`src/rtl/regfile_uart_tx.sv`:
```
// UART 8N1 dump of a register-file snapshot: reg0 first, LSB byte first. REGFILE_TX_HEADER_EN prepends sync byte 0xA5.
// Latency: tx falls one edge after start is accepted; a dump lasts NFRAMES*10*CLKS_PER_BIT cycles.
// Backpressure: none on the line; start is ignored while busy and accepted again in the done cycle.
module regfile_uart_tx #(
  parameter int CLKS_PER_BIT = 104,
  parameter int NUM_REGS     = 32,
  parameter int REG_WIDTH    = 32
) (
  input  logic                          clk,
  input  logic                          rst_n,
  input  logic                          start,
  input  logic [NUM_REGS*REG_WIDTH-1:0] regfile,
  output logic                          busy,
  output logic                          done,
  output logic                          tx
);

  localparam int NBYTES = NUM_REGS * REG_WIDTH / 8;
`ifdef REGFILE_TX_HEADER_EN
  localparam int NFRAMES = NBYTES + 1;
`else
  localparam int NFRAMES = NBYTES;
`endif
  localparam int SNAP_W = NFRAMES * 8;
  localparam int CW     = $clog2(CLKS_PER_BIT);
  localparam int BW     = $clog2(NFRAMES + 1);

  typedef enum logic [1:0] {IDLE, START, DATA, STOP} state_t;

  state_t            state, state_nxt;
  logic [CW-1:0]     baud_cnt;
  logic [2:0]        bit_idx;
  logic [BW-1:0]     byte_idx;
  logic [SNAP_W-1:0] snap;
  logic              baud_last;
  logic              byte_last;

  assign baud_last = (baud_cnt == CW'(CLKS_PER_BIT - 1));
  assign byte_last = (byte_idx == BW'(NFRAMES - 1));
  assign busy      = (state != IDLE);

  always_ff @(posedge clk or negedge rst_n) begin
    if (!rst_n) state <= IDLE;
    else        state <= state_nxt;
  end

  always_comb begin
    state_nxt = state;
    case (state)
      IDLE:    if (start) state_nxt = START;
      START:   if (baud_last) state_nxt = DATA;
      DATA:    if (baud_last && bit_idx == 3'd7) state_nxt = STOP;
      STOP:    if (baud_last) state_nxt = byte_last ? IDLE : START;
      default: state_nxt = IDLE;
    endcase
  end

  // Snapshot shifts right one bit per data bit, so the next byte lands at [7:0] by itself.
  always_ff @(posedge clk or negedge rst_n) begin
    if (!rst_n) begin
      tx       <= 1'b1;
      done     <= 1'b0;
      baud_cnt <= '0;
      bit_idx  <= '0;
      byte_idx <= '0;
      snap     <= '0;
    end else begin
      done     <= 1'b0;
      baud_cnt <= (state == IDLE || baud_last) ? '0 : baud_cnt + 1'b1;
      case (state)
        IDLE: if (start) begin
          tx       <= 1'b0;
          byte_idx <= '0;
`ifdef REGFILE_TX_HEADER_EN
          snap     <= {regfile, 8'hA5};
`else
          snap     <= regfile;
`endif
        end
        START: if (baud_last) begin
          tx      <= snap[0];
          snap    <= snap >> 1;
          bit_idx <= '0;
        end
        DATA: if (baud_last) begin
          if (bit_idx == 3'd7) begin
            tx <= 1'b1;
          end else begin
            tx      <= snap[0];
            snap    <= snap >> 1;
            bit_idx <= bit_idx + 3'd1;
          end
        end
        STOP: if (baud_last) begin
          if (byte_last) begin
            done <= 1'b1;
          end else begin
            tx       <= 1'b0;
            byte_idx <= byte_idx + 1'b1;
          end
        end
        default: ;
      endcase
    end
  end

endmodule
```
`config.mk`:
```
export PLATFORM = asap7
export DESIGN_NAME = regfile_uart_tx
export DESIGN_NICKNAME = d
export VERILOG_FILES = /design/src/rtl/regfile_uart_tx.sv
export SDC_FILE = /design/constraint.sdc
export NUM_CORES = 2
export LEC_CHECK = 0
export BUFFER_PORTS_ARGS = -buffer_cell BUFx4_ASAP7_75t_R
export CAP_MARGIN = 30
export CORE_MARGIN = 1
export CORE_UTILIZATION = 30
export CORNER = TC
export CTS_BUF_LIST = BUFx8_ASAP7_75t_R BUFx16f_ASAP7_75t_R
export DETAILED_ROUTE_END_ITERATION = 8
export HOLD_SLACK_MARGIN = 6.0
export PLACE_DENSITY = 0.54
export SETUP_SLACK_MARGIN = 10.0
export SLEW_MARGIN = 25
export SYNTH_ARGS = -nofsm -noshare
export SYNTH_HDL_FRONTEND = slang
export SYNTH_SLANG_ARGS = --single-unit
```
`constraint.sdc`:
```
# times in ps, capacitances in fF
create_clock -name clk -period 500 [get_ports clk]
set_clock_uncertainty 15 [all_clocks]
set_input_delay 0 -clock clk [delete_from_list [all_inputs] [get_ports clk]]
set_output_delay 0 -clock clk [all_outputs]
set_load 0.5 [all_outputs]
```
# ---- Word level (Yosys, flattened, before mapping)
# Cells that the tools add are included.
dict set report word_totals {
  regBits 1046
  input_bits 1027
  output_inout_bits 3
  word_cells 65
}
dict set report classes {
  add_sub_neg 3
  n_eq_ne 13
  muxes 30
  n_reduce_logical 12
}
# op count
set ops {}
lappend ops {{$mux W1024} 4}
lappend ops {{$pmux W1024 S3} 1}
lappend ops {{$mux W8} 3}
lappend ops {{$pmux W8 S2} 1}
lappend ops {{$ne A2 B2 Y1 const B} 7}
lappend ops {{$reduce_and A4 Y1} 3}
lappend ops {{$mux W1} 10}
lappend ops {{$reduce_and A5 Y1} 2}
lappend ops {{$mux W3} 3}
lappend ops {{$add A8 B1 Y8 const B} 1}
lappend ops {{$eq A8 B7 Y1 const B} 1}
lappend ops {{$mux W2} 4}
lappend ops {{$pmux W2 S4} 1}
lappend ops {{$add A7 B1 Y7 const B} 1}
lappend ops {{$eq A7 B7 Y1 const B} 1}
lappend ops {{$mux W7} 1}
lappend ops {{$pmux W3 S2} 1}
lappend ops {{$reduce_bool A2 Y1} 3}
lappend ops {{$eq A2 B2 Y1 const B} 2}
lappend ops {{$pmux W1 S4} 1}
lappend ops {{$add A3 B1 Y3 const B} 1}
lappend ops {{$eq A3 B3 Y1 const B} 1}
lappend ops {{$reduce_bool A3 Y1} 1}
lappend ops {{$eq A2 B1 Y1 const B} 1}
lappend ops {{3 further kinds} 3}

# ---- Longest topological paths before layout
dict set report logic_depth {
  depth_word 4
  depth_mapped 9
  ltp_nobuf 5
}

# ---- Worst setup path before layout
# No wires, ideal clock.
dict set report synth_timing {
  path_type {register to register}
  from {register baud_cnt[0]}
  to {register snap[129]}
  setup_ps 25.8
  t_arrival_ps 328.2
  required_ps 459.2
  path_slack_ps 131.0
  path_stages_with_launch 8
  path_buffers 3
  period_less_slack_ps 369.0
  path_cell_list {DFFASRHQNx1 > OR3x1 > OR5x2 > AO22x1 > BUFx4f > BUFx3 > BUFx2 > AOI21x1}
}
dict set report synth_via {
  elab_chain_cells 3
  elab_cells_between_ends 4
  cone_classes {eq/ne: 3; reduce/logical: 1}
}
# element line
set synth_rtl {}
lappend synth_rtl {{from (decl)} 31} ;# logic [CW-1:0] baud_cnt;
lappend synth_rtl {{from (signal assigned)} 69} ;# baud_cnt <= (state == IDLE || baud_last) ? '0 : baud_cnt + 1'b1;
lappend synth_rtl {{$eq A7 B7 Y1 *} 38} ;# assign baud_last = (baud_cnt == CW'(CLKS_PER_BIT - 1));
lappend synth_rtl {{$ne A2 B2 Y1 (no line)} --}
lappend synth_rtl {{$reduce_and A5 Y1 (no line) *} --}
lappend synth_rtl {{to (signal assigned)} 77} ;# snap <= regfile;
lappend synth_rtl {{to (signal assigned)} 82} ;# snap <= snap >> 1;
lappend synth_rtl {{to (signal assigned)} 90} ;# snap <= snap >> 1;
lappend synth_rtl {{to (decl)} 34} ;# logic [SNAP_W-1:0] snap;
# Every way passes the cells marked *; elsewhere a longest branch is shown, timed or not.
# A chain may end at the register's enable or synchronous reset.

# ---- Worst setup path in the final report
dict set report layout_timing {
  from {register baud_cnt[2]}
  to {register snap[329]}
}
# Same word-level chain as after synthesis.

==> impl_results.md <==
* Synthesized area per cell at 0.166 µm²
* Post-DP Area at 922 µm²
* Maximum VDD drop at 3150 µV
* Stages on worst setup path at 10
* FF+latch count, synth at 1046
* Die Span X at 52.9 µm
* Synth-to-layout area growth at 51.6%
* Post-layout power at 4.54 mW
* Aggregate routed wire length at 23.5 mm
* Fin. max-slew vios at 0
* Reg2reg path depth at 10
* Crit Path Max Fanout at 90
* PwrDens at 3850 nW/µm²
* GRT overflow at 0
* CP cell instances: OR3x2 -> OR5x2 -> AOI22x1 -> BUFx3 -> BUFx24 -> BUFx24 -> OA211x2 -> BUFx2 -> AOI21x1 -> BUFx2
* Fill count at 12.6k
* Tmin final at 493 ps
* Critical Path Sink Type: flop
* Die ar. at 2800 µm²
* Yosys top cell by area: DFFASRHQNx1
* Remaining DRCs at 0
* Register area share after synthesis at 51.0%
* Sink Count at 1046
* Final instance area at 1180 µm²
* Crit path buffers/inverters at 5
* # IOs at 1030
* Vias in the first global route at 56.5k
* Flop pwr share at 46.4%
* Std cell rows at 188
* Nets at 10.7k
* Post-DRT Antenna Nets at 0
* Routed WL per cell at 2.28 µm
* CTS Buf Count at 60
* Hold slack at -62.3 ps
* Fin crit share at 98.6%
* Final Hold Viols at 388
* Leakage power total at 1210 nW
* Internal power at 3.37 mW
* Slowest-stage cell, CP: OR5x2
* Post-synth top area share at 51.0%
* First-pass iteration count of the detailed router at 4
* Setup CP Type: reg2reg
* CTS tree: built
* Core Area at 2580 µm²
* Post-synthesis instance area at 778 µm²
* Port bufs at 1029
* M4 Wirelength at 2.56 mm
* Max cap viols at 0
* Crit start category: flop
* RSZ-0062 raised after global routing: true
* Max clock buf depth at 3
* Die Span Y at 52.9 µm
* Total track usage at 9.31%
* Wl on M2 at 8.58 mm
* Clock share of power at 41.3%
* Via/cell ratio at 6.81
* Syn. warnings at 1
* CP peak stage delay at 72 ps
* Cell variety after synth at 31
* Worst Hold Depth at 4
* Max Fclk at 2.03 GHz
* Switching Share at 25.8%
* Worst Tran Pin Value at 235 ps
* HP Class: in2reg
* Iteration-0 DRC count of the detailed router at 1875
* First-pass GRT wire length at 33.3 mm
* Status: finished, violations left
* Starting Density at 30.1%
* Mapped Cells at 4689
* Clock Pin Slew Worst Setup and Hold Paths at 20 ps
* RePlAce Congestion at 0.572
* Final HPWL DP at 15.6 mm
* Violated checks: hold timing
* Synth area leaders: DFFASRHQNx1, AOI21x1, OA211x2
* DR WL M3 at 11.2 mm
* Antenna diode count at 0
* Delay-heaviest family, CP: buffers and inverters
* Comb pwr share at 12.3%
* Clk Latency, worst-skew pair at 95 ps
* Setup violations, final at 0
* Crit path DAT at 568 ps
* Share of cells above drive strength 1 at 56.5%
* CTS root buffer: BUFx16f
* H-tree levels at 2
* Util after Layout at 45.7%
* Sw Pwr at 1.17 mW
* Largest net degree at the start of global routing at 247
* CP required at 575 ps
* Vias at 70.1k
* Max-slew headroom at 26.7%
* TNS Setup at 0 ps
[flip-flops by register name (all words and copies together) (netlist names)]
register  flops
baud_cnt      7
bit_idx       3
byte_idx      8
done          1
snap       1024
state         2
tx            1
[power groups by stage]
stage / registers [mW] / logic (mW) / clock network [mW]
2_1_floorplan: 2.16 / 0.0558 / 0
3_3_place_gp: 2.16 / 0.382 / 0
3_5_place_dp: 2.16 / 0.380 / 0
4_1_cts: 2.11 / 0.459 / 1.90
5_1_grt: 2.10 / 0.584 / 1.98
6_report: 2.11 / 0.557 / 1.87
[final cells by class]
type                    count  area [µm²]  share of cell area (%)
multi-input cells        3165         338                    28.7
clock buffers              72        21.5                    1.82
inverters                  19       0.831                  0.0704
repair buffers           4341         357                    30.3
clock inverters            38        3.28                   0.278
well taps                 566        16.5                    1.40
flip-flops and latches   1046         397                    33.6
tie cells                1046        45.8                    3.88
[tightest hold or removal path, cell delays in order]
cell and delay [ps]:
BUFx4 22, NAND2x1 11, OA211x2 24, AOI21x1 8
[cell usage after synthesis]
cell type / count
BUFx4f: 1
NAND2x1: 1031
DFFASRHQNx1: 1046
XOR2x2: 3
OR4x1: 7
BUFx12f: 10
OA21x2: 4
OR5x1: 2
AND3x1: 13
AO22x1: 1
OAI21x1: 7
AND2x2: 5
NOR2x1: 7
AO21x1: 5
AOI22x1: 1
BUFx3: 42
AND5x1: 1
XNOR2x2: 3
OR3x1: 8
TIEHIx1: 1
BUFx2: 317
AO32x1: 1
OA211x2: 1024
NOR3x1: 2
OR2x2: 6
OAI22x1: 2
AOI21x1: 1030
BUFx6f: 88
OR5x2: 1
AO31x2: 1
INVx1: 19
[kinds of logic after synthesis]
group / Yosys count / share of synthesized area [%]
flops: 1046 / 51.0
simple gates: 1083 / 12.2
xor+xnor: 6 / 0.124
compound gates: 2076 / 31.1
other cells: 1 / 0.00562
buf+inv: 477 / 5.55
[layer usage]
| layer | part of all wire (%) | vias up | track usage, % |
|---|---|---|---|
| M4 | 11 | 730 | 3.14 |
| M5 | 4.7 | 16 | 3.00 |
| M2 | 37 | 39500 | 22.4 |
| M3 | 48 | 4089 | 17.4 |
| M6 | 0.081 | 4 | 0.148 |
| M1 | - | 25700 | - |
| M7 | 0 | - | 0 |
[cell usage in the layout (no fill, tap or decap), types with 6 or more instances in the layout]
cell type,synthesis,routed
BUFx6f,88,58
NOR2x1,7,7
OA211x2,1024,1024
TIEHIx1,1,1046
BUFx3,42,85
BUFx4,0,1028
DFFASRHQNx1,1046,1046
OR3x1,8,7
BUFx10,0,14
OAI21x1,7,7
AND3x1,13,13
OR2x2,6,6
INVx5,0,7
BUFx16f,0,63
BUFx2,317,3144
BUFx8,0,12
NAND2x1,1031,1031
INVx1,19,26
BUFx24,0,7
OR4x1,7,7
AOI21x1,1030,1030
INVx2,0,11
[path summary, 6_finish.rpt]
path                       slack, ps        end    startpoint
setup / recovery                   7  snap[329]   baud_cnt[2]
hold / removal                   -62  snap[840]  regfile[840]
setup reg to reg                   7  snap[329]   baud_cnt[2]
hold reg to reg                   41  snap[831]     snap[831]
max in group asynchronous        243  snap[961]         rst_n
min in group asynchronous         32  snap[936]         rst_n
[metrics by stage]
stage | instances | worst slack, ps | hold slack [ps]
detailed placement | 7020 | 53.6 | -3.12
CTS | 8557 | 12.4 | -84.4
global placement | 7020 | 58.3 | -1.84
floorplan | 5734 | 131 | -41.7
global route | 10300 | 5.28 | -71.0
finish | 10300 | 7.04 | -62.3
[what timing repair did]
item / CTS / global route
hold buffers: 1427 / 1718
hold endpoints to repair: 1729 / 764
endpoints found under the setup margin: 0 / 210
setup buffers: 0 / 13
Note: power is estimated with default switching activity, not from simulation.
